This design was run with modified .lib files in place of the original ASAP7 PDK's. Gate delays, capacitances and power were changed (see the excerpt below), so these are not the results of the original ASAP7. The PDK's .lef, .gds and wire RC files are unchanged.

**config.mk**
```make
export PLATFORM = asap7
export DESIGN_NAME = mem_port_arbiter_flat
export DESIGN_NICKNAME = d
export VERILOG_FILES = /design/src/rtl/mem_port_arbiter_pkg.sv /design/src/rtl/mem_port_arbiter_if.sv /design/src/rtl/mem_port_arbiter_rr_pick.sv /design/src/rtl/mem_port_arbiter.sv /design/src/flat_wrapper.sv
export SDC_FILE = /design/constraint.sdc
export NUM_CORES = 1
export LEC_CHECK = 0
export ABC_AREA = 0
export BC_NLDM_LIB_FILES = /design/modified/asap7sc7p5t_AO_RVT_FF_nldm_211120.lib /design/modified/asap7sc7p5t_INVBUF_RVT_FF_nldm_220122.lib /design/modified/asap7sc7p5t_OA_RVT_FF_nldm_211120.lib /design/modified/asap7sc7p5t_SIMPLE_RVT_FF_nldm_211120.lib /design/modified/asap7sc7p5t_SEQ_RVT_FF_nldm_220123.lib
export BUFFER_PORTS_ARGS = -buffer_cell BUFx2_ASAP7_75t_R
export CORE_AREA = 1 1 17.6 17.8
export CORNER = BC
export CTS_CLUSTER_DIAMETER = 10
export CTS_CLUSTER_SIZE = 8
export DETAILED_ROUTE_END_ITERATION = 16
export DIE_AREA = 0 0 18.6 18.8
export PLACE_DENSITY_LB_ADDON = 0.3
export SLEW_MARGIN = 20
export SYNTH_ARGS = -nofsm -noshare
export SYNTH_HDL_FRONTEND = slang
export SYNTH_SLANG_ARGS = --single-unit
```
**constraint.sdc**
```tcl
# times in ps, capacitances in fF
create_clock -name clk -period 200 [get_ports clk]
set_clock_uncertainty 15 [all_clocks]
set_input_delay 50 -clock clk [delete_from_list [all_inputs] [get_ports clk]]
set_output_delay 50 -clock clk [all_outputs]
set_load 0.5 [all_outputs]
```
**src/rtl/mem_port_arbiter_pkg.sv**
```systemverilog
// Shared types and helpers for the memory-port arbiter.
// Optional watchdog build macro: MEM_ARB_TIMEOUT_EN.
package mem_arb_pkg;

  localparam int ADDR_W_DEF = 32;
  localparam int DATA_W_DEF = 32;

  typedef enum logic [1:0] {
    IDLE,
    BUSY,
    DONE
  } arb_state_e;

  function automatic int onehot2idx(
    input logic [31:0] oh
  );
    int idx;
    idx = 0;
    for (int i = 0; i < 32; i++)
      if (oh[i]) idx = i;
    return idx;
  endfunction

endpackage

```
**src/rtl/mem_port_arbiter_if.sv**
```systemverilog
// Bridge-side mem port of the arbiter.
// master = arbiter, slave = AXI memory bridge.
interface mem_port_arbiter_if #(
  parameter int ADDR_W = 32,
  parameter int DATA_W = 32
);

  logic              mem_ce_o;
  logic              mem_we_o;
  logic [ADDR_W-1:0] mem_addr_o;
  logic [DATA_W-1:0] mem_data_o;
  logic [DATA_W-1:0] mem_data_i;
  logic              mem_ready_i;

  modport master (
    output mem_ce_o,
    output mem_we_o,
    output mem_addr_o,
    output mem_data_o,
    input  mem_data_i,
    input  mem_ready_i
  );

  modport slave (
    input  mem_ce_o,
    input  mem_we_o,
    input  mem_addr_o,
    input  mem_data_o,
    output mem_data_i,
    output mem_ready_i
  );

endinterface

```
**src/rtl/mem_port_arbiter_rr_pick.sv**
```systemverilog
// Combinational round-robin picker: first set request
// at or after ptr, wrapping modulo N.
module rr_pick #(
  parameter int N  = 4,
  parameter int PW = 2
) (
  input  logic [N-1:0]  req,
  input  logic [PW-1:0] ptr,
  output logic [N-1:0]  grant,
  output logic          valid
);

  logic found;

  always_comb begin
    grant = '0;
    found = 1'b0;
    for (int k = 0; k < N; k++)
      for (int i = 0; i < N; i++)
        if (!found && req[i] &&
            i == (int'(ptr) + k) % N) begin
          grant[i] = 1'b1;
          found    = 1'b1;
        end
    valid = |req;
  end

endmodule

```
**src/rtl/mem_port_arbiter.sv**
```systemverilog
// Round-robin sharing of one bridge mem port.
// Define MEM_ARB_TIMEOUT_EN to enable the BUSY watchdog.
module mem_port_arbiter
  import mem_arb_pkg::*;
#(
  parameter int NUM_REQ     = 4,
  parameter int ADDR_W      = ADDR_W_DEF,
  parameter int DATA_W      = DATA_W_DEF,
  parameter int TIMEOUT_CYC = 256
) (
  input  logic                      clk,
  input  logic                      rst_n,
  input  logic [NUM_REQ-1:0]        req_ce_i,
  input  logic [NUM_REQ-1:0]        req_we_i,
  input  logic [NUM_REQ*ADDR_W-1:0] req_addr_i,
  input  logic [NUM_REQ*DATA_W-1:0] req_data_i,
  output logic [DATA_W-1:0]         req_data_o,
  output logic [NUM_REQ-1:0]        req_ready_o,
  output logic [NUM_REQ-1:0]        req_err_o,
  output logic [NUM_REQ-1:0]        grant_o,
  mem_port_arbiter_if.master        mem
);

  localparam int PW =
    (NUM_REQ > 1) ? $clog2(NUM_REQ) : 1;

  arb_state_e        state;
  logic [PW-1:0]     rr_ptr;
  logic [PW-1:0]     nxt_ptr;
  logic [NUM_REQ-1:0] pick_gnt;
  logic              pick_vld;
  logic              sel_we;
  logic [ADDR_W-1:0] sel_addr;
  logic [DATA_W-1:0] sel_data;
  int                owner;

  rr_pick #(
    .N  (NUM_REQ),
    .PW (PW)
  ) u_pick (
    .req   (req_ce_i),
    .ptr   (rr_ptr),
    .grant (pick_gnt),
    .valid (pick_vld)
  );

  always_comb begin
    sel_we   = 1'b0;
    sel_addr = '0;
    sel_data = '0;
    for (int i = 0; i < NUM_REQ; i++)
      if (pick_gnt[i]) begin
        sel_we   = req_we_i[i];
        sel_addr = req_addr_i[i*ADDR_W +: ADDR_W];
        sel_data = req_data_i[i*DATA_W +: DATA_W];
      end
  end

  // Finished owner drops to lowest priority.
  always_comb begin
    owner   = onehot2idx(32'(grant_o));
    nxt_ptr = PW'((owner + 1) % NUM_REQ);
  end

`ifdef MEM_ARB_TIMEOUT_EN
  logic [15:0]        wd_cnt;
  logic [NUM_REQ-1:0] err_q;
  assign req_err_o = err_q;
`else
  assign req_err_o = '0;
`endif

  always_ff @(posedge clk or negedge rst_n) begin
    if (!rst_n) begin
      state          <= IDLE;
      rr_ptr         <= '0;
      grant_o        <= '0;
      req_ready_o    <= '0;
      req_data_o     <= '0;
      mem.mem_ce_o   <= 1'b0;
      mem.mem_we_o   <= 1'b0;
      mem.mem_addr_o <= '0;
      mem.mem_data_o <= '0;
`ifdef MEM_ARB_TIMEOUT_EN
      wd_cnt         <= '0;
      err_q          <= '0;
`endif
    end else begin
      unique case (state)
        IDLE: begin
          if (pick_vld) begin
            grant_o        <= pick_gnt;
            mem.mem_ce_o   <= 1'b1;
            mem.mem_we_o   <= sel_we;
            mem.mem_addr_o <= sel_addr;
            mem.mem_data_o <= sel_data;
            state          <= BUSY;
`ifdef MEM_ARB_TIMEOUT_EN
            wd_cnt         <= '0;
`endif
          end
        end
        BUSY: begin
          if (mem.mem_ready_i) begin
            mem.mem_ce_o <= 1'b0;
            req_data_o   <= mem.mem_we_o ?
                            '0 : mem.mem_data_i;
            req_ready_o  <= grant_o;
            rr_ptr       <= nxt_ptr;
            state        <= DONE;
          end
`ifdef MEM_ARB_TIMEOUT_EN
          else if (wd_cnt ==
                   16'(TIMEOUT_CYC - 1)) begin
            mem.mem_ce_o <= 1'b0;
            req_data_o   <= '0;
            req_ready_o  <= grant_o;
            err_q        <= grant_o;
            rr_ptr       <= nxt_ptr;
            state        <= DONE;
          end else begin
            wd_cnt <= wd_cnt + 16'd1;
          end
`endif
        end
        DONE: begin
          req_ready_o    <= '0;
          grant_o        <= '0;
          req_data_o     <= '0;
          mem.mem_we_o   <= 1'b0;
          mem.mem_addr_o <= '0;
          mem.mem_data_o <= '0;
`ifdef MEM_ARB_TIMEOUT_EN
          err_q          <= '0;
`endif
          state          <= IDLE;
        end
        default: state <= IDLE;
      endcase
    end
  end

endmodule
```
**src/flat_wrapper.sv**
```systemverilog
// flat-port wrapper written by rule: the top's interface ports become plain ports
module mem_port_arbiter_flat import mem_arb_pkg::*;
#(
  parameter int NUM_REQ     = 4,
  parameter int ADDR_W      = ADDR_W_DEF,
  parameter int DATA_W      = DATA_W_DEF,
  parameter int TIMEOUT_CYC = 256
)
  (clk, rst_n, req_ce_i, req_we_i, req_addr_i, req_data_i, req_data_o, req_ready_o, req_err_o, grant_o, mem_mem_ce_o, mem_mem_we_o, mem_mem_addr_o, mem_mem_data_o, mem_mem_data_i, mem_mem_ready_i);
  mem_port_arbiter_if #(.ADDR_W(ADDR_W), .DATA_W(DATA_W)) mem_i ();
  input  logic clk;
  input  logic rst_n;
  input  logic [NUM_REQ-1:0] req_ce_i;
  input  logic [NUM_REQ-1:0] req_we_i;
  input  logic [NUM_REQ*ADDR_W-1:0] req_addr_i;
  input  logic [NUM_REQ*DATA_W-1:0] req_data_i;
  output logic [DATA_W-1:0] req_data_o;
  output logic [NUM_REQ-1:0] req_ready_o;
  output logic [NUM_REQ-1:0] req_err_o;
  output logic [NUM_REQ-1:0] grant_o;
  output wire logic [$bits(mem_i.mem_ce_o)-1:0] mem_mem_ce_o;
  output wire logic [$bits(mem_i.mem_we_o)-1:0] mem_mem_we_o;
  output wire logic [$bits(mem_i.mem_addr_o)-1:0] mem_mem_addr_o;
  output wire logic [$bits(mem_i.mem_data_o)-1:0] mem_mem_data_o;
  input wire logic [$bits(mem_i.mem_data_i)-1:0] mem_mem_data_i;
  input wire logic [$bits(mem_i.mem_ready_i)-1:0] mem_mem_ready_i;
  assign mem_mem_ce_o = mem_i.mem_ce_o;
  assign mem_mem_we_o = mem_i.mem_we_o;
  assign mem_mem_addr_o = mem_i.mem_addr_o;
  assign mem_mem_data_o = mem_i.mem_data_o;
  assign mem_i.mem_data_i = mem_mem_data_i;
  assign mem_i.mem_ready_i = mem_mem_ready_i;
  mem_port_arbiter #(.NUM_REQ(NUM_REQ), .ADDR_W(ADDR_W), .DATA_W(DATA_W), .TIMEOUT_CYC(TIMEOUT_CYC)) u_core (.clk(clk), .rst_n(rst_n), .req_ce_i(req_ce_i), .req_we_i(req_we_i), .req_addr_i(req_addr_i), .req_data_i(req_data_i), .req_data_o(req_data_o), .req_ready_o(req_ready_o), .req_err_o(req_err_o), .grant_o(grant_o), .mem(mem_i));
endmodule
```
**asap7_excerpts/config.mk**
```make
# Excerpt of asap7/config.mk
# The design's config.mk overrides what is set with ?=.
export DONT_USE_CELLS          = *x1p*_ASAP7* *xp*_ASAP7*
export DONT_USE_CELLS          += SDF* ICG*
export IO_PLACER_H             ?= M4
export IO_PLACER_V             ?= M5
export MIN_ROUTING_LAYER       ?= M2
export MIN_CLK_ROUTING_LAYER   ?= M4
export MAX_ROUTING_LAYER       ?= M7
```
**asap7_excerpts/tech.lef**
```lef
# Excerpt of asap7/lef/asap7_tech_1x_201209.lef
LAYER M2
  TYPE ROUTING ;
  DIRECTION HORIZONTAL ;
  WIDTH 0.018 ;
  PITCH 0.045 0.036 ;
END M2
LAYER M3
  TYPE ROUTING ;
  DIRECTION VERTICAL ;
  PITCH 0.036 ;
  WIDTH 0.018 ;
END M3
LAYER M4
  TYPE ROUTING ;
  DIRECTION HORIZONTAL ;
  PITCH 0.048 ;
  WIDTH 0.024 ;
END M4
LAYER M5
  TYPE ROUTING ;
  DIRECTION VERTICAL ;
  PITCH 0.048 ;
  WIDTH 0.024 ;
END M5
LAYER M6
  TYPE ROUTING ;
  DIRECTION HORIZONTAL ;
  PITCH 0.064 ;
  WIDTH 0.032 ;
END M6
LAYER M7
  TYPE ROUTING ;
  DIRECTION VERTICAL ;
  PITCH 0.064 ;
  WIDTH 0.032 ;
  TYPE ROUTING ;
  DIRECTION VERTICAL ;
END M7
# Excerpt of asap7/lef/asap7sc7p5t_28_R_1x_220121a.lef
SITE asap7sc7p5t
  CLASS CORE ;
  SIZE 0.054 BY 0.270 ;
END asap7sc7p5t
```
**asap7_excerpts/setRC.tcl**
```tcl
# Excerpt of asap7/setRC.tcl
# kohm/um and fF/um, for estimates until the routed wires are extracted.
set_layer_rc -layer M2 -resistance 4.62311E-02 -capacitance 1.84542E-01
set_layer_rc -layer M3 -resistance 3.63251E-02 -capacitance 1.53955E-01
set_layer_rc -layer M4 -resistance 2.03083E-02 -capacitance 1.89434E-01
set_layer_rc -layer M5 -resistance 1.93005E-02 -capacitance 1.71593E-01
set_layer_rc -layer M6 -resistance 1.18619E-02 -capacitance 1.76146E-01
set_layer_rc -layer M7 -resistance 1.25311E-02 -capacitance 1.47030E-01
set_wire_rc -signal -resistance 3.23151E-02 -capacitance 1.73323E-01
set_wire_rc -clock -resistance 5.13971E-02 -capacitance 1.44549E-01
```
**asap7_excerpts/modified/cells.lib**
```liberty
/* modified .lib: these are not the original PDK's values */
/* Excerpt of the modified library that the flow read. It holds, for a selection of cell families,
   the type with the most instances after synthesis (run 1). It also covers part of the worst setup
   path after synthesis (run 1). Delay tables are given for some arcs of that path, cut to the rows
   and columns near its slews and loads. Where several tables fit an arc's edges, the slowest sets
   its delay; tables that set no delay on this path are left out. Further tables are examples, with
   their first few index points only. All files have the units and conditions of the first. Other
   cells, attributes and tables are omitted. */
/* /design/modified/asap7sc7p5t_AO_RVT_FF_nldm_211120.lib (modified) */
library (asap7sc7p5t_AO_RVT_FF_nldm_211120) {
  delay_model : table_lookup;
  capacitive_load_unit (1,ff);
  leakage_power_unit : "1pW";
  time_unit : "1ps";
  voltage_unit : "1V";
  input_threshold_pct_fall : 50;
  input_threshold_pct_rise : 50;
  nom_voltage : 0.77;
  output_threshold_pct_fall : 50;
  output_threshold_pct_rise : 50;
  slew_lower_threshold_pct_fall : 10;
  slew_lower_threshold_pct_rise : 10;
  slew_upper_threshold_pct_fall : 90;
  slew_upper_threshold_pct_rise : 90;
  lu_table_template (delay_template_7x7_x1) {
    variable_1 : input_net_transition;
    variable_2 : total_output_net_capacitance;
  }
  power_lut_template (power_template_7x7_x1) {
    variable_1 : input_transition_time;
    variable_2 : total_output_net_capacitance;
  }
  cell (AO21x1_ASAP7_75t_R) {
    area : 0.08748;
    pin (Y) {
      direction : output;
      function : "(A1 * A2) + (B)";
      timing () {
        related_pin : "B";
        timing_sense : positive_unate;
        timing_type : combinational;
        when : "(!A1 * A2)";
        cell_fall (delay_template_7x7_x1) {
          index_1 ("5, 10");
          index_2 ("1.44, 2.88");
          values ( \
            "13.7351, 16.769", \
            "14.6283, 17.6533" \
          );
        }
      }
    }
    pin (A1) {
      direction : input;
      capacitance : 0.651008;
      rise_capacitance : 0.651008;
      fall_capacitance : 0.642177;
    }
    pin (A2) {
      direction : input;
      capacitance : 0.665882;
      rise_capacitance : 0.665882;
      fall_capacitance : 0.665701;
    }
    pin (B) {
      direction : input;
      capacitance : 0.666186;
      rise_capacitance : 0.658159;
      fall_capacitance : 0.666186;
    }
  }
  cell (AO32x1_ASAP7_75t_R) {
    area : 0.11664;
    leakage_power () {
      value : 81.8598;
    }
    pin (Y) {
      direction : output;
      function : "(A1 * A2 * A3) + (B1 * B2)";
      internal_power () {
        related_pin : "B2";
        when : "(!A1 * !A2 * !A3 * B1)";
        rise_power (power_template_7x7_x1) {
          index_1 ("5, 10, 20");
          index_2 ("0.72, 1.44");
          values ( \
            "0.186082, 0.192851", \
            "0.180786, 0.187083", \
            "0.175607, 0.177902" \
          );
        }
      }
    }
    pin (A1) {
      direction : input;
      capacitance : 0.58373;
      rise_capacitance : 0.578585;
      fall_capacitance : 0.58373;
    }
    pin (A2) {
      direction : input;
      capacitance : 0.493224;
      rise_capacitance : 0.493224;
      fall_capacitance : 0.489707;
    }
    pin (A3) {
      direction : input;
      capacitance : 0.54332;
      rise_capacitance : 0.54332;
      fall_capacitance : 0.539524;
    }
    pin (B1) {
      direction : input;
      capacitance : 0.510204;
      rise_capacitance : 0.509417;
      fall_capacitance : 0.510204;
    }
    pin (B2) {
      direction : input;
      capacitance : 0.465243;
      rise_capacitance : 0.465243;
      fall_capacitance : 0.459853;
    }
  }
}
/* /design/modified/asap7sc7p5t_INVBUF_RVT_FF_nldm_220122.lib (modified) */
library (asap7sc7p5t_INVBUF_RVT_FF_nldm_211120) {
  lu_table_template (delay_template_7x7_x1) {
    variable_1 : input_net_transition;
    variable_2 : total_output_net_capacitance;
  }
  cell (BUFx2_ASAP7_75t_R) {
    area : 0.0729;
    leakage_power () {
      value : 58.2757;
    }
    pin (Y) {
      direction : output;
      function : "A";
    }
    pin (A) {
      direction : input;
      capacitance : 0.565501;
      rise_capacitance : 0.565501;
      fall_capacitance : 0.565172;
    }
  }
  cell (BUFx6f_ASAP7_75t_R) {
    area : 0.1458;
    pin (Y) {
      direction : output;
      function : "A";
      timing () {
        related_pin : "A";
        timing_sense : positive_unate;
        timing_type : combinational;
        cell_fall (delay_template_7x7_x1) {
          index_1 ("5, 10");
          index_2 ("2.88, 5.76, 11.52");
          values ( \
            "5.83105, 6.6465, 8.01685", \
            "6.68255, 7.49205, 8.8725" \
          );
        }
      }
    }
    pin (A) {
      direction : input;
      capacitance : 1.3065;
      rise_capacitance : 1.3065;
      fall_capacitance : 1.30303;
    }
  }
  cell (INVx1_ASAP7_75t_R) {
    area : 0.04374;
    leakage_power () {
      value : 27.0714;
    }
    pin (Y) {
      direction : output;
      function : "!A";
      timing () {
        related_pin : "A";
        timing_sense : negative_unate;
        timing_type : combinational;
        cell_rise (delay_template_7x7_x1) {
          index_1 ("5, 10, 20");
          index_2 ("0.72, 1.44, 2.88");
          values ( \
            "2.67699, 3.69488, 5.68807", \
            "3.4388, 4.56165, 6.54586", \
            "4.5169, 6.00839, 8.35864" \
          );
        }
      }
    }
    pin (A) {
      direction : input;
      capacitance : 0.868319;
      rise_capacitance : 0.868271;
      fall_capacitance : 0.868319;
    }
  }
}
/* /design/modified/asap7sc7p5t_OA_RVT_FF_nldm_211120.lib (modified) */
library (asap7sc7p5t_OA_RVT_FF_nldm_211120) {
  lu_table_template (delay_template_7x7_x1) {
    variable_1 : input_net_transition;
    variable_2 : total_output_net_capacitance;
  }
  cell (OA21x2_ASAP7_75t_R) {
    area : 0.10206;
    leakage_power () {
      value : 151.543;
    }
    pin (Y) {
      direction : output;
      function : "(A1 * B) + (A2 * B)";
      timing () {
        related_pin : "A1";
        timing_sense : positive_unate;
        timing_type : combinational;
        cell_rise (delay_template_7x7_x1) {
          index_1 ("5, 10");
          index_2 ("1.44, 2.88");
          values ( \
            "9.94146, 11.55", \
            "10.8704, 12.4793" \
          );
        }
      }
    }
    pin (A1) {
      direction : input;
      capacitance : 0.772946;
      rise_capacitance : 0.76265;
      fall_capacitance : 0.772946;
    }
    pin (A2) {
      direction : input;
      capacitance : 0.810612;
      rise_capacitance : 0.810612;
      fall_capacitance : 0.810526;
    }
    pin (B) {
      direction : input;
      capacitance : 0.795401;
      rise_capacitance : 0.795401;
      fall_capacitance : 0.786565;
    }
  }
}
/* /design/modified/asap7sc7p5t_SIMPLE_RVT_FF_nldm_211120.lib (modified) */
library (asap7sc7p5t_SIMPLE_RVT_FF_nldm_250407) {
  lu_table_template (delay_template_7x7) {
    variable_1 : input_net_transition;
    variable_2 : total_output_net_capacitance;
  }
  power_lut_template (power_template_7x7) {
    variable_1 : input_transition_time;
    variable_2 : total_output_net_capacitance;
  }
  cell (AND3x1_ASAP7_75t_R) {
    area : 0.08748;
    cell_leakage_power : 60.6134;
    leakage_power () {
      value : 60.6134;
    }
    pin (Y) {
      direction : output;
      function : "(A * B * C)";
    }
    pin (A) {
      direction : input;
      capacitance : 0.836252;
      rise_capacitance : 0.8351;
      fall_capacitance : 0.836252;
    }
    pin (B) {
      direction : input;
      capacitance : 0.783932;
      rise_capacitance : 0.783932;
      fall_capacitance : 0.769633;
    }
    pin (C) {
      direction : input;
      capacitance : 0.826134;
      rise_capacitance : 0.826134;
      fall_capacitance : 0.810852;
    }
  }
  cell (AND4x1_ASAP7_75t_R) {
    area : 0.10206;
    pin (Y) {
      direction : output;
      function : "(A * B * C * D)";
      timing () {
        related_pin : "C";
        timing_sense : positive_unate;
        timing_type : combinational;
        cell_rise (delay_template_7x7) {
          index_1 ("5, 10");
          index_2 ("0.72, 1.44, 2.88");
          values ( \
            "15.2842, 17.3619, 20.8492", \
            "15.8255, 17.905, 21.3851" \
          );
        }
      }
    }
    pin (A) {
      direction : input;
      capacitance : 0.841715;
      rise_capacitance : 0.840177;
      fall_capacitance : 0.841715;
    }
    pin (B) {
      direction : input;
      capacitance : 0.78574;
      rise_capacitance : 0.78574;
      fall_capacitance : 0.772244;
    }
    pin (C) {
      direction : input;
      capacitance : 0.783502;
      rise_capacitance : 0.783502;
      fall_capacitance : 0.768809;
    }
    pin (D) {
      direction : input;
      capacitance : 0.806472;
      rise_capacitance : 0.806472;
      fall_capacitance : 0.790845;
    }
  }
  cell (NAND2x1_ASAP7_75t_R) {
    area : 0.08748;
    cell_leakage_power : 64.9903;
    leakage_power () {
      value : 64.9903;
    }
    pin (Y) {
      direction : output;
      function : "(!A) + (!B)";
      timing () {
        related_pin : "B";
        timing_sense : negative_unate;
        timing_type : combinational;
        cell_rise (delay_template_7x7) {
          index_1 ("5, 10");
          index_2 ("0.72, 1.44");
          values ( \
            "4.11154, 5.48598", \
            "5.15055, 6.54482" \
          );
        }
      }
    }
    pin (A) {
      direction : input;
      capacitance : 1.44583;
      rise_capacitance : 1.44583;
      fall_capacitance : 1.40072;
    }
    pin (B) {
      direction : input;
      capacitance : 1.44794;
      rise_capacitance : 1.44578;
      fall_capacitance : 1.44794;
    }
  }
  cell (NOR2x1_ASAP7_75t_R) {
    area : 0.08748;
    cell_leakage_power : 39.9094;
    leakage_power () {
      value : 39.9094;
    }
    pin (Y) {
      direction : output;
      function : "(!A * !B)";
      timing () {
        related_pin : "A";
        timing_sense : negative_unate;
        timing_type : combinational;
        cell_rise (delay_template_7x7) {
          index_1 ("5, 10");
          index_2 ("0.72, 1.44");
          values ( \
            "6.24663, 7.9858", \
            "7.36866, 9.16334" \
          );
        }
      }
      internal_power () {
        related_pin : "B";
        rise_power (power_template_7x7) {
          index_1 ("5, 10, 20");
          index_2 ("0.72, 1.44");
          values ( \
            "1.21218, 1.24019", \
            "1.18103, 1.20426", \
            "1.17553, 1.18731" \
          );
        }
      }
    }
    pin (A) {
      direction : input;
      capacitance : 1.05676;
      rise_capacitance : 1.02117;
      fall_capacitance : 1.05676;
    }
    pin (B) {
      direction : input;
      capacitance : 1.07106;
      rise_capacitance : 1.07106;
      fall_capacitance : 1.06916;
    }
  }
  cell (OR3x2_ASAP7_75t_R) {
    area : 0.10206;
    cell_leakage_power : 121.691;
    leakage_power () {
      value : 121.691;
    }
    pin (Y) {
      direction : output;
      function : "(A) + (B) + (C)";
      timing () {
        related_pin : "C";
        timing_sense : positive_unate;
        timing_type : combinational;
        cell_rise (delay_template_7x7) {
          index_1 ("5, 10");
          index_2 ("1.44, 2.88");
          values ( \
            "7.48848, 8.8473", \
            "8.43408, 9.7863" \
          );
        }
      }
    }
    pin (A) {
      direction : input;
      capacitance : 0.798577;
      rise_capacitance : 0.798577;
      fall_capacitance : 0.797314;
    }
    pin (B) {
      direction : input;
      capacitance : 0.748023;
      rise_capacitance : 0.733576;
      fall_capacitance : 0.748023;
    }
    pin (C) {
      direction : input;
      capacitance : 0.784958;
      rise_capacitance : 0.769049;
      fall_capacitance : 0.784958;
    }
  }
  cell (TIEHIx1_ASAP7_75t_R) {
    area : 0.04374;
    cell_leakage_power : 0.778361;
    leakage_power () {
      value : 0.778361;
    }
    pin (H) {
      direction : output;
      function : "1";
    }
  }
}
/* /design/modified/asap7sc7p5t_SEQ_RVT_FF_nldm_220123.lib (modified) */
library (asap7sc7p5t_SEQ_RVT_FF_nldm_220123) {
  lu_table_template (delay_template_7x7) {
    variable_1 : input_net_transition;
    variable_2 : total_output_net_capacitance;
  }
  power_lut_template (passive_power_template_7x1) {
    variable_1 : input_transition_time;
  }
  cell (DFFASRHQNx1_ASAP7_75t_R) {
    area : 0.37908;
    leakage_power () {
      value : 165.884;
    }
    pin (QN) {
      direction : output;
      function : "IQN";
      timing () {
        related_pin : "CLK";
        timing_sense : non_unate;
        timing_type : rising_edge;
        cell_rise (delay_template_7x7) {
          index_1 ("5, 10");
          index_2 ("0.72, 1.44, 2.88");
          values ( \
            "18.4719, 20.2379, 23.1527", \
            "19.2295, 21.0005, 23.9167" \
          );
        }
      }
    }
    pin (CLK) {
      direction : input;
      capacitance : 0.518247;
      rise_capacitance : 0.518247;
      fall_capacitance : 0.518047;
      internal_power () {
        when : "(!D * !RESETN * !SETN * !QN)";
        rise_power (passive_power_template_7x1) {
          index_1 ("5, 10, 20");
          values ( \
            "0.592065, 0.583498, 0.5752" \
          );
        }
      }
    }
    pin (D) {
      direction : input;
      capacitance : 0.642132;
      rise_capacitance : 0.642132;
      fall_capacitance : 0.639126;
    }
    pin (RESETN) {
      direction : input;
      capacitance : 0.826996;
      rise_capacitance : 0.826996;
      fall_capacitance : 0.824312;
    }
    pin (SETN) {
      direction : input;
      capacitance : 1.19939;
      rise_capacitance : 1.19697;
      fall_capacitance : 1.19939;
    }
    ff (IQN,IQNN) {
      clear : "!SETN";
      clocked_on : "CLK";
      next_state : "!D";
      preset : "!RESETN";
    }
  }
}
```
(results with the modified .lib)
* Word-level counts from Yosys, hierarchy flattened
Cells that the tools add are included.
Cells by class: bitwise operators 3, muxes and demuxes 64, reduce and logical (&&, ||, !) cells 63, equality and inequality tests 16, add/sub/neg operators 4
Operator list (number):
- $mux 32 | 12
- $pmux 32 s2 | 3
- $logic_not 32->1 | 4
- $mux 1 | 38
- $logic_and 1x1->1 | 31
- $eq 3x3->1 const A | 6
- $pmux 4 s2 | 2
- $logic_not 1->1 | 15
- $eq 2x3->1 const A | 3
- $mux 2 | 4
- $mux 4 | 2
- $reduce_and 2->1 | 4
- $reduce_bool 2->1 | 3
- $reduce_or 2->1 | 3
- $add 2x1->2 const B | 2
- $add 2x2->2 const B | 2
- $eq 2x2->1 const A | 2
- $pmux 1 s2 | 2
- $pmux 2 s2 | 1
- $reduce_or 4->1 | 1
- $and 1x1->1 const A | 3
- $reduce_and 3->1 | 1
- $eq 1x2->1 const A | 1
- $eq 2x1->1 const B | 1
- other kinds (4) | 4
Word-level totals: output and inout port bits 110, word-level logic and storage cells 159, input port bits 299, flip-flop bits (word level) 110

* Longest topological paths before layout
Gate-level depths: netlist (run 1).
word-level depth 66, gate-level depth with buffers 8

* By module
Synthesis (run 1) repeated with hierarchy kept, for this count alone.
Unflattened totals: cells, all modules 761, area total of the unflattened synthesis 101.331 sq um
Modules (own cells, without submodules):
- mem_port_arbiter | sequential area each 41.699 sq um, instances 1, area an instance 98.838 sq um, cells each 737
- rr_pick | sequential area each 0.000 sq um, instances 1, area an instance 2.493 sq um, cells each 24

* Worst setup path after synthesis (run 1)
OpenSTA, ideal clock, no wires.
path kind input to register, start point input req_ce_i[2], end point register, netlist name u_core.mem.mem_data_o[15], path buffers 3, data arrival time 130.9 ps, setup slack 46.9 ps, setup time 7.2 ps, stages 8, cell sequence BUFx6f AO21x1 NAND2x1 AND4x1 BUFx6f BUFx6f AO32x1 OR3x2
Between the ends: longest elaborated chain between the ends 58, elaborated cells on any way between the ends 77, those cells by class eq/ne: 1; mux: 33; reduce/logical: 43
RTL lines:
- start: declaration | RTL line flat_wrapper.sv:13 | input logic [NUM_REQ-1:0] req_ce_i;
- $logic_and 1x1->1 (2 in series) | RTL line mem_port_arbiter_rr_pick.sv:20 | if (!found && req[i] &&
- $mux 1 | RTL line mem_port_arbiter_rr_pick.sv:20
- $logic_not 1->1 | RTL line mem_port_arbiter_rr_pick.sv:20
- $logic_and 1x1->1 (2 in series) | RTL line mem_port_arbiter_rr_pick.sv:20
- $mux 1 | RTL line mem_port_arbiter_rr_pick.sv:20
- $logic_not 1->1 | RTL line mem_port_arbiter_rr_pick.sv:20
- $logic_and 1x1->1 (2 in series) | RTL line mem_port_arbiter_rr_pick.sv:20
- $mux 1 | RTL line mem_port_arbiter_rr_pick.sv:20
- (+37 left out)
- $logic_and 1x1->1 (2 in series) | RTL line mem_port_arbiter_rr_pick.sv:20
- $mux 1 | RTL line mem_port_arbiter_rr_pick.sv:20
- $logic_not 1->1 | RTL line mem_port_arbiter_rr_pick.sv:20
- $logic_and 1x1->1 (2 in series) | RTL line mem_port_arbiter_rr_pick.sv:20
- $mux 1 | RTL line mem_port_arbiter_rr_pick.sv:20
- $mux 32 | RTL line mem_port_arbiter.sv:52 | if (pick_gnt[i]) begin
- $mux 32 | RTL line mem_port_arbiter.sv:91 | if (pick_vld) begin
- $pmux 32 s2 | RTL line mem_port_arbiter.sv:89 | unique case (state)
Several ways; a longest one is shown, not always the timed one. The select of a mux whose other input is x is not followed. A chain may end at the register's enable or synchronous reset.

* Worst setup path after layout (run 1)
start point register u_core.rr_ptr[1], end point register, netlist name u_core.mem.mem_addr_o[23]
Between the ends: longest elaborated chain between the ends 66, elaborated cells on any way between the ends 107, those cells by class add/sub: 3; eq/ne: 12; mux: 36; bitwise: 3; reduce/logical: 53
RTL lines:
- start: declaration | RTL line mem_port_arbiter.sv:28 | logic [PW-1:0] rr_ptr;
- start signal: assignment | RTL line mem_port_arbiter.sv:109 | rr_ptr <= nxt_ptr;
- $logic_not 32->1 | RTL line mem_port_arbiter_rr_pick.sv:21 | i == (int'(ptr) + k) % N) begin
- $logic_and 1x1->1 | RTL line mem_port_arbiter_rr_pick.sv:20
- $mux 1 | RTL line mem_port_arbiter_rr_pick.sv:20
- $logic_not 1->1 | RTL line mem_port_arbiter_rr_pick.sv:20
- $logic_and 1x1->1 (2 in series) | RTL line mem_port_arbiter_rr_pick.sv:20
- $mux 1 | RTL line mem_port_arbiter_rr_pick.sv:20
- $logic_not 1->1 | RTL line mem_port_arbiter_rr_pick.sv:20
- $logic_and 1x1->1 (2 in series) | RTL line mem_port_arbiter_rr_pick.sv:20
- (+46 left out)
- $logic_and 1x1->1 (2 in series) | RTL line mem_port_arbiter_rr_pick.sv:20
- $mux 1 | RTL line mem_port_arbiter_rr_pick.sv:20
- $logic_not 1->1 | RTL line mem_port_arbiter_rr_pick.sv:20
- $logic_and 1x1->1 (2 in series) | RTL line mem_port_arbiter_rr_pick.sv:20
- $mux 1 | RTL line mem_port_arbiter_rr_pick.sv:20
- $mux 32 * | RTL line mem_port_arbiter.sv:52
- $mux 32 * | RTL line mem_port_arbiter.sv:91
- $pmux 32 s2 * | RTL line mem_port_arbiter.sv:89
Every way passes the cells marked *; elsewhere a longest branch is shown, timed or not. The select of a mux whose other input is x is not followed.

* The excerpt's cells in the synthesized netlist (run 1)
Instances and area:
- INVx1 | number 114, area of all instances 4.986 sq um
- DFFASRHQNx1 | number 110, area of all instances 41.699 sq um
- AO32x1 | number 99, area of all instances 11.547 sq um
- AO21x1 | number 72, area of all instances 6.299 sq um
- NOR2x1 | number 68, area of all instances 5.949 sq um
- AND3x1 | number 65, area of all instances 5.686 sq um
- BUFx2 | number 40, area of all instances 2.916 sq um
- OR3x2 | number 39, area of all instances 3.980 sq um
- BUFx6f | number 14, area of all instances 2.041 sq um
- OA21x2 | number 5, area of all instances 0.510 sq um
- AND4x1 | number 2, area of all instances 0.204 sq um
- NAND2x1 | number 1, area of all instances 0.087 sq um
- TIEHIx1 | number 1, area of all instances 0.044 sq um
- types not in the excerpt (14) | number 63, area of all instances 6.007 sq um
- all cells | number 693, area of all instances 91.956 sq um

* Slew, load and delay along the worst setup path after synthesis (run 1)
OpenSTA, ideal clock, no wires.
Start of the path: path kind input to register, arrival at the input port 50.0 ps
Arc by arc:
- BUFx6f | timing arc A -> Y, edges fall -> fall, input transition 0.0 ps, output load 8.52 fF, cell delay 6.5 ps
- AO21x1 | timing arc B -> Y, edges fall -> fall, input transition 5.3 ps, output load 1.45 fF, cell delay 13.8 ps
- NAND2x1 | timing arc B -> Y, edges fall -> rise, input transition 8.5 ps, output load 0.78 fF, cell delay 5.0 ps
- AND4x1 | timing arc C -> Y, edges rise -> rise, input transition 6.8 ps, output load 2.44 fF, cell delay 20.0 ps
- BUFx6f | timing arc A -> Y, edges rise -> rise, input transition 14.7 ps, output load 8.28 fF, cell delay 8.5 ps
- BUFx6f | timing arc A -> Y, edges rise -> rise, input transition 5.9 ps, output load 5.45 fF, cell delay 6.5 ps
- AO32x1 | timing arc B1 -> Y, edges rise -> rise, input transition 4.4 ps, output load 0.77 fF, cell delay 13.5 ps
- OR3x2 | timing arc C -> Y, edges rise -> rise, input transition 8.2 ps, output load 0.64 fF, cell delay 7.3 ps
At the end point: data arrival time 130.9 ps, data required time 177.8 ps, setup slack 46.9 ps

(results with the modified .lib)
==> metrics.md, run 1 <==
| Metric | Value |
|---|---|
| Worst rel slew slack | `between 70% and 80%` |
| Hold Startpoint | `u_core.grant_o[3]` |
| Filler cells | `1,510` |
| Htree depth | `3` |
| Dominant synthesized flop cell | `DFFASRHQNx1` |
| Largest stage delay on the critical path | `34 ps` |
| Kind of critical path | `reg2reg` |
| CTS max path bufs | `2` |
| TritonCTS buffer count | `9` |
| Unrepaired setup endpoints after global routing | `false` |
| Reg2Reg Depth | `6` |
| Hold Vio Cnt, Final | `0` |
| Hold_ws | `7.90 ps` |
| # setup viols final | `0` |
| GRT Total Usage | `10.4%` |
| Clock Power Share | `8.0%` |
| Via density | `6.81` |
| Fmax | `6460 MHz` |
| Clk sinks | `110` |
| DIE AREA | `350 um^2` |
| Root Buffer | `BUFx4` |
| Dpl cell area | `127 um^2` |
| Routed wl M4 | `515 um` |
| Worst setup EP type | `flip-flop` |
| Grt ovf | `0` |
| Ys async rst share | `100%` |
| Synth-to-Final Area Change | `40.1%` |
| Status | `finished clean` |
| Hold buffer count at CTS | `0` |
| Internal | `4.41 mW` |
| Core footprint | `272 um^2` |
| ANT cells | `0` |
| Final RePlAce weighted congestion | `0.592` |
| Final setup margin | `45.1 ps` |
| Routed len/inst | `~2.4 um` |
| Slew @ Worst Pin | `slightly above 80 ps` |
| Die height | `about 19 um` |
| DIE WIDTH | `18.6 um` |
| Overall Power | `6.28 mW` |
| Post-DRT Antenna Nets | `0` |
| Switching part of the total | `between 20 and 30%` |
| Router iterations before antenna repair | `4` |
| Initial drt markers | `253` |
| Max-cap violations | `0` |
| First-pass GRT wire length | `4550 um` |
| Ys Warns | `1` |
| Period minus WS final | `155 ps` |
| Sequential share of power | `40.1%` |
| M2 wire length | `about 1100 um` |
| Slowest CP cell | `DFFASRHQNx1` |
| Share of layout cells above drive strength 1 | `between 40% and 50%` |
| Multi-input gate area | `38.9 um^2` |
| CTS resizes | `0` |
| Flops & latches, synth | `110` |
| Critical path arrival | `157 ps` |
| Post-CTS setup buffer count | `0` |
| R2r setup slk | `45 ps` |
| R2R Path End | `u_core.mem.mem_addr_o[23]` |
| DP HPWL | `2420 um` |
| Hold Crit Class | `reg2reg` |
| Total number of vias | `8,927` |
| Vias in the first global route | `8,374` |
| Avg Cell Area, Syn | `0.133 um^2` |
| Post-Place Setup Slack | `26.2 ps` |
| Peak supply drop | `about 20 mV` |
| CP cell instances | `AO21x1 > NAND2x1 > AND4x1 > BUFx3 > AO32x1 > OR3x2` |
| Final worst-path cycle share | `77.4%` |
| Hold Path End | `u_core.grant_o[3]` |
| Combinational Power Share | `51.9%` |
| Fin Setup TNS | `0 ps` |
| Total length of routed M3 wires | `~1300 um` |
| Port bufs | `404` |
| Crit. Startpoint | `u_core.rr_ptr[1]` |
| DRC | `0` |
| Register Area | `approximately 42 um^2` |
| Crit-path max FO | `27` |
| Initial core utilization | `33.8%` |
| Final WL | `between 3000 and 4000 um` |
| I/O pin total | `409` |
| Pin count of the biggest net entering global routing | `40` |
| Sequential share of the synthesized area | `between 40% and 50%` |
| Most common cell after layout, fill and taps aside | `BUFx2` |
| Leak Pwr | `56.6 nW` |
| Synth Instances | `693` |
| Most frequent cells in the layout | `404 x BUFx2, 114 x INVx1, 110 x DFFASRHQNx1, 110 x TIEHIx1, 99 x AO32x1` |
| PD cells | `48,800 nW/um^2` |
| RR Startpoint | `u_core.rr_ptr[1]` |
| Startpoint Class | `flip-flop` |
| CTS tree | `built` |
| Skew-Pair Late Insertion Delay | `26 ps` |
| Worst-path clk slew | `about 13 ps` |
| Cell Rows | `61` |
| Hold depth | `1` |
| Design area | `129 um^2` |
| Psw | `1.87 mW` |
| Max-slew violations | `0` |
| Worst EP required | `202 ps` |
| Synth cell types | `27` |
| Nets | `1,484` |
| Mapped Area | `a little over 90 um^2` |
-- Yosys cell counts, types with 2 or more instances --
cell | number | share of area, %
INVx1 | 114 | 5.4
NOR2x1 | 68 | 6.5
AO32x1 | 99 | 13
OA211x2 | 2 | 0.25
OAI21x1 | 4 | 0.51
AND2x2 | 3 | 0.29
DFFASRHQNx1 | 110 | 45
OR3x1 | 27 | 2.6
OA21x2 | 5 | 0.55
AND3x1 | 65 | 6.2
AND4x1 | 2 | 0.22
BUFx6f | 14 | 2.2
AO22x1 | 4 | 0.57
AO21x1 | 72 | 6.8
BUFx2 | 40 | 3.2
OR3x2 | 39 | 4.3
BUFx3 | 15 | 1.4
-- worst max-delay path by stage --
| stage | depth (start not counted) | slack [ps] | to |
|---|---|---|---|
| 5_1_grt | 6 | 42 | u_core.mem.mem_addr_o[23] |
| 6_report | 6 | 45 | u_core.mem.mem_addr_o[23] |
| 2_1_floorplan | 8 | 47 | u_core.mem.mem_data_o[15] |
| 3_3_place_gp | 7 | 27 | u_core.mem.mem_addr_o[26] |
| 3_5_place_dp | 7 | 26 | u_core.mem.mem_data_o[5] |
| 4_1_cts | 6 | 48 | u_core.mem.mem_addr_o[25] |
-- critical path, delay by kind of cell (launching register included) --
family                 cells  cell delay [ps]
AOI/OAI and AO/OA          2               42
and+or+nand+nor            3               31
buffers and inverters      1                9
DFF                        1               34
-- power groups by stage --
stage / clock network, mW / logic, mW / registers (mW)
after floorplan: 0 / 2.49 / 2.51
after global placement: 0 / 3.26 / 2.55
after detailed placement: 0 / 3.27 / 2.55
after CTS: 0.513 / 3.28 / 2.52
after global routing: 0.530 / 3.38 / 2.54
final: 0.503 / 3.26 / 2.52
-- per-layer routing --
metal | GRT usage [%] | vias up | part of all wire (%)
M3 | 18.5 | 864 | 41
M4 | 6.31 | 241 | 16
M5 | 4.84 | 2 | 8.8
M6 | 0 | 2 | 0
M7 | 0 | - | 0
M1 | - | 3295 | -
M2 | 22.6 | 4523 | 33
-- registers in the layout, indices dropped and copies added (netlist names) --
name / flops
u_core.mem.mem_ce_o: 1
u_core.mem.mem_we_o: 1
u_core.mem.mem_addr_o: 32
u_core.mem.mem_data_o: 32
u_core.req_data_o: 32
u_core.rr_ptr: 2
u_core.grant_o: 4
u_core.state: 2
u_core.req_ready_o: 4
-- cells by family (layout without fill, tap and decap cells) --
family / count (synthesis) / in the layout / share of synthesized area (%)
buffers and inverters: 184 / 568 / 12.3
AND/OR/NAND/NOR: 209 / 209 / 20.7
flip-flops: 110 / 110 / 45.3
AO/OA/AOI/OAI: 188 / 188 / 21.6
other: 2 / 114 / 0.0951
-- cell type report --
type / instances / share of cell area, %
Inverter: 115 / 3.92
Timing Repair Buffer: 438 / 25.8
Sequential cell: 110 / 32.4
Multi-Input combinational cell: 397 / 30.2
Tie cell: 114 / 3.87
Tap cell: 122 / 2.76
Clock buffer: 9 / 0.713
Clock inverter: 6 / 0.441
-- per-stage QoR --
| step | std cells | utilization (%) |
|---|---|---|
| floorplan | 805 | - |
| global placement | 1296 | 46.8 |
| detailed placement | 1296 | 46.8 |
| CTS | 1311 | 47.3 |
| global route | 1311 | 47.3 |
| finish | 1311 | 47.3 |
Power figures use the tool's default switching activity.
==> run 2: changes to the inputs <==
clock period = 140 ps   (was 200 ps; I/O delays follow)
(results with the modified .lib)
==> run 2 against run 1 <==
Via count increased by 2.6%. Routed wire length increased by 0.35%. Non-clock buffer count increased by 51. Fmax increased by 19%. Setup slack got worse by 35 ps. Critical path type unchanged. Largest cell class unchanged.
==> metrics.md, run 2 (same netlist as run 1, synthesis figures left out) <==
| Metric | Value |
|---|---|
| Combinational Power Share | `53.7%` |
| Pin count of the biggest net entering global routing | `37` |
| Switching part of the total | `29.4%` |
| Core footprint | `272 um^2` |
| PD cells | `approximately 70,000 nW/um^2` |
| Critical path's top delay family | `simple AND/OR/NAND/NOR gates` |
| Sequential share of power | `37.4%` |
| Crit-path max FO | `8` |
| Router iterations before antenna repair | `4` |
| Internal | `6.73 mW` |
| Post-Place Cells | `about 1.3k` |
| Worst Path Buf+Inv | `2` |
| TritonCTS buffer count | `9` |
| Worst-path clk slew | `19 ps` |
| # setup viols final | `0` |
| Unrepaired setup endpoints after global routing | `false` |
| Hold Vio Cnt, Final | `0` |
| GRT Total Usage | `10.5%` |
| Final WL | `approximately 3200 um` |
| Grt ovf | `0` |
| Final worst-path cycle share | `92.8%` |
| Largest regs | `u_core.mem.mem_addr_o x32, u_core.mem.mem_data_o x32, u_core.req_data_o x32` |
| Total number of vias | `9,162` |
| DIE WIDTH | `18.6 um` |
| Slowest CP cell | `DFFASRHQNx1` |
| DP HPWL | `2550 um` |
| CTS tree | `built` |
| Port bufs | `404` |
| Overall Power | `9.54 mW` |
| Vias in the first global route | `approximately 8.7k` |
| Post-CTS setup buffer count | `0` |
| Hold Crit Class | `in2reg` |
| Leak Pwr | `60.2 nW` |
| CTS max path bufs | `2` |
| Nets | `1,535` |
| Slew @ Worst Pin | `48.4 ps` |
| Post-DRT Antenna Nets | `0` |
| Cell Rows | `61` |
| Htree depth | `3` |
| Via density | `6.72` |
| I/O pin total | `409` |
| Max-slew violations | `0` |
| Initial drt markers | `239` |
| Most frequent cells in the layout | `405 x BUFx2, 114 x INVx1, 110 x DFFASRHQNx1, 110 x TIEHIx1, 99 x AO32x1` |
| Hold_ws | `3.24 ps` |
| Max-cap violations | `0` |
| Fin Setup TNS | `0 ps` |
| Critical path arrival | `133 ps` |
| Die height | `18.8 um` |
| Design area | `between 100 and 150 um^2` |
| Routed len/inst | `between 2 and 2.5 um` |
| Final setup margin | `10.1 ps` |
| Fmax | `7700 MHz` |
| Layout Utilization | `between 40% and 50%` |
| Final RePlAce weighted congestion | `0.578` |
| R2r setup slk | `10 ps` |
| DIE AREA | `350 um^2` |
| ANT cells | `0` |
| Post-Place Setup Slack | `-5.35 ps` |
| Worst setup EP type | `flip-flop` |
| Startpoint Class | `flip-flop` |
| Dpl cell area | `133 um^2` |
| First-pass GRT wire length | `about 4600 um` |
| Synth-to-Final Area Change | `47.3%` |
| Skew-Pair Late Insertion Delay | `25 ps` |
| Initial core utilization | `about a third` |
| Worst EP required | `143 ps` |
| DRC | `0` |
| Clk sinks | `110` |
| Status | `finished clean` |
| Clock Power Share | `8.9%` |
| CP cell instances | `AND2x2 > AND4x1 > AO21x1 > BUFx3 > BUFx3 > AO21x1 > OR3x1` |
| Psw | `~2.8 mW` |
| Kind of critical path | `reg2reg` |
| Most common cell after layout, fill and taps aside | `BUFx2` |
| Share of layout cells above drive strength 1 | `45.0%` |
| Root Buffer | `BUFx4` |
| Largest stage delay on the critical path | `roughly 26 ps` |
| Peak supply drop | `23.9 mV` |
| Non-Filler Instances | `1,363` |
| Period minus WS final | `between 100 and 150 ps` |
| Worst rel slew slack | `a little over four fifths` |
[run 2: cell types whose count changed in the layout (fill, tap and decap cells not counted), sizes merged]
| cell | change |
|---|---|
| BUF | +51 |
| INV | -4 |
| CKINVDC | +5 |
[run 2: layer usage]
layer	vias up	track usage, %	wire length (um)
M7	-	0	0
M6	0	0	0
M5	2	4.95	269
M4	242	5.66	518
M3	869	18.4	1300
M2	4651	23.4	1070
M1	3398	-	-
[run 2: layout make-up]
class                           count  area (um^2)
Clock buffer                        9        0.919
Multi-Input combinational cell    397         38.9
Clock inverter                      7         1.87
Tie cell                          114         4.99
Sequential cell                   110         41.7
Timing Repair Buffer              489         38.5
Inverter                          115         5.04
Tap cell                          122         3.56
Fill cell                        1555          137
[run 2: repair_timing]
item | CTS | global route
hold buffers | 1 | 0
resized for setup | 0 | 0
endpoints found under the hold margin | 2 | 0
[run 2: path summary, 6_finish.rpt]
check,startpoint,endpoint,cells past startpoint
worst max register to register,u_core.state[1],u_core.mem.mem_data_o[27],7
worst max-delay path,u_core.state[1],u_core.mem.mem_data_o[27],7
worst min-delay path,mem_mem_data_i[17],u_core.req_data_o[17],2
worst min register to register,u_core.grant_o[3],u_core.grant_o[3],1
min in group asynchronous,rst_n,u_core.mem.mem_data_o[0],2
max in group asynchronous,rst_n,u_core.req_ready_o[3],3
[run 2: worst register-to-register path, stage by stage (launching register included)]
cell,delay [ps]
DFFASRHQNx1,26
AND2x2,16
AND4x1,17
AO21x1,11
BUFx3,8
BUFx3,10
AO21x1,13
OR3x1,7
[run 2: power by group through the flow]
stage	registers [mW]	logic, mW	clock network (mW)
floorplan	3.58	3.55	0
global placement	3.62	5.13	0
detailed placement	3.63	5.15	0
CTS	3.58	5.16	0.859
global route	3.60	5.32	0.888
finish	3.57	5.13	0.845
==> run 3: changes to the inputs <==
HOLD_SLACK_MARGIN = 12.0   (was not set)
PLACE_DENSITY_LB_ADDON = 0.1   (was 0.3)
(results with the modified .lib)
==> run 3 against run 2 <==
Total power increased by 3.2%. Non-clock buffer count increased by 150. First-iteration DRC count decreased by 12%. Critical path depth increased by 1. Final area increased by 7.4%. Clock-buffer cell count increased by 3. Via count increased by 8.1%. Flip-flop and latch count unchanged. Critical path type unchanged.
==> metrics.md, run 3 (same netlist as run 1, synthesis figures left out) <==
| Metric | Value |
|---|---|
| Most frequent cells in the layout | `561 x BUFx2, 114 x INVx1, 110 x DFFASRHQNx1, 110 x TIEHIx1, 99 x AO32x1` |
| CTS resizes | `0` |
| DRC | `0` |
| Fmax | `approximately 7500 MHz` |
| Multi-input gate area | `38.9 um^2` |
| Startpoint Class | `flip-flop` |
| Worst setup EP type | `flip-flop` |
| Max-slew violations | `0` |
| Initial core utilization | `33.8%` |
| Nets | `about 1.7k` |
| Most common cell after layout, fill and taps aside | `BUFx2` |
| Vias in the first global route | `around 9.4k` |
| Skew-Pair Late Insertion Delay | `25 ps` |
| Final WL | `approximately 3200 um` |
| Post-DRT Antenna Nets | `0` |
| Post-CTS setup buffer count | `0` |
| Peak supply drop | `26.3 mV` |
| ANT cells | `0` |
| Slew @ Worst Pin | `44.8 ps` |
| Router iterations before antenna repair | `4` |
| Period minus WS final | `134 ps` |
| CTS max path bufs | `2` |
| Max-cap violations | `0` |
| Unrepaired setup endpoints after global routing | `false` |
| DP HPWL | `2520 um` |
| Final worst-path cycle share | `95.8%` |
| Worst rel slew slack | `between 80 and 90%` |
| Total length of routed M3 wires | `1400 um` |
| Register Area | `between 40 and 50 um^2` |
| First-pass GRT wire length | `4770 um` |
| Hold Crit Class | `reg2reg` |
| Routed wl M4 | `493 um` |
| Overall Power | `around 9.8 mW` |
| Root Buffer | `BUFx4` |
| Fin Setup TNS | `0 ps` |
| DIE WIDTH | `between 15 and 20 um` |
| M2 wire length | `1090 um` |
| PD cells | `approximately 68,000 nW/um^2` |
| Status | `finished clean` |
| Via density | `6.54` |
| Leak Pwr | `64.4 nW` |
| Routed len/inst | `2.15 um` |
| Final RePlAce weighted congestion | `0.588` |
| Share of layout cells above drive strength 1 | `between 50 and 60%` |
| TritonCTS buffer count | `9` |
| Htree depth | `3` |
| Hold buffer count at CTS | `146` |
| Port bufs | `between 400 and 500` |
| Worst EP required | `between 100 and 150 ps` |
| GRT Total Usage | `a little over a tenth` |
| Die height | `18.8 um` |
| Initial drt markers | `211` |
| Filler cells | `1,557` |
| Kind of critical path | `reg2reg` |
| I/O pin total | `409` |
| Worst-path clk slew | `14 ps` |
| Hold Vio Cnt, Final | `0` |
| Critical path arrival | `144 ps` |
| DIE AREA | `350 um^2` |
| Synth-to-Final Area Change | `58.2%` |
| Core footprint | `272 um^2` |
| Pin count of the biggest net entering global routing | `37` |
| Crit-path max FO | `9` |
| Clk sinks | `110` |
| Largest regs | `u_core.mem.mem_addr_o x32, u_core.mem.mem_data_o x32, u_core.req_data_o x32` |
| Cell Rows | `61` |
| Total number of vias | `9,901` |
| Grt ovf | `0` |
| # setup viols final | `0` |
| CTS tree | `built` |
## run 3: cell types whose count changed in the layout (fill, tap and decap cells not counted), sizes merged
cell	previous run	this run
CKINVDC	5	1
BUF	498	651
INV	117	118
## run 3: stage by stage
step / area [um^2] / setup slack, ps / std cells / hold WS, ps / utilization [%]
2_1_floorplan: 96.9 / 1.88 / 805 / 6.55 / -
3_3_place_gp: 132 / -8.58 / 1341 / 7.60 / 48.5
3_5_place_dp: 132 / -8.31 / 1341 / 7.59 / 48.5
4_1_cts: 145 / 7.07 / 1503 / 12.0 / 53.2
5_1_grt: 145 / 1.57 / 1513 / 12.0 / 53.5
6_report: 145 / 5.89 / 1513 / 11.7 / 53.5
## run 3: path summary, 6_finish.rpt
check / start / endpoint / depth (start not counted) / slack, ps
setup / recovery: u_core.state[1] / u_core.mem.mem_data_o[15] / 8 / 6
hold / removal: u_core.req_ready_o[0] / u_core.req_ready_o[0] / 2 / 12
setup reg to reg: u_core.state[1] / u_core.mem.mem_data_o[15] / 8 / 6
hold reg to reg: u_core.req_ready_o[0] / u_core.req_ready_o[0] / 2 / 12
max in group asynchronous: rst_n / u_core.req_data_o[12] / 4 / 76
min in group asynchronous: rst_n / u_core.mem.mem_data_o[30] / 4 / 16
## run 3: worst max-delay path, stage by stage, from the launching register on
cell         delay [ps]
DFFASRHQNx1          26
AND2x2               16
AND4x1               10
AO21x1               15
BUFx6f                7
BUFx6f                7
AO21x1               12
OR3x2                13
BUFx2                 6
## run 3: area by class of cell
cell class / instances / area share, %
clock buffers: 12 / 1.06
clock inverters: 4 / 0.421
inverters: 115 / 3.47
multi-input cells: 397 / 26.7
flip-flops and latches: 110 / 28.7
well taps: 122 / 2.45
tie cells: 114 / 3.43
repair buffers: 639 / 33.8
## run 3: per-layer routing
layer	part of all wire, %	up-vias	track usage [%]
M7	0	-	0
M6	0	0	0
M5	8.0	0	4.94
M4	15	228	5.93
M3	43	838	20.0
M2	34	5137	23.2
M1	-	3698	-
## run 3: report_power, final
group | switching [mW] | internal, mW
sequential | 0.356 | 3.22
clock | 0.457 | 0.418
combinational | 1.97 | 3.42
total | 2.79 | 7.06
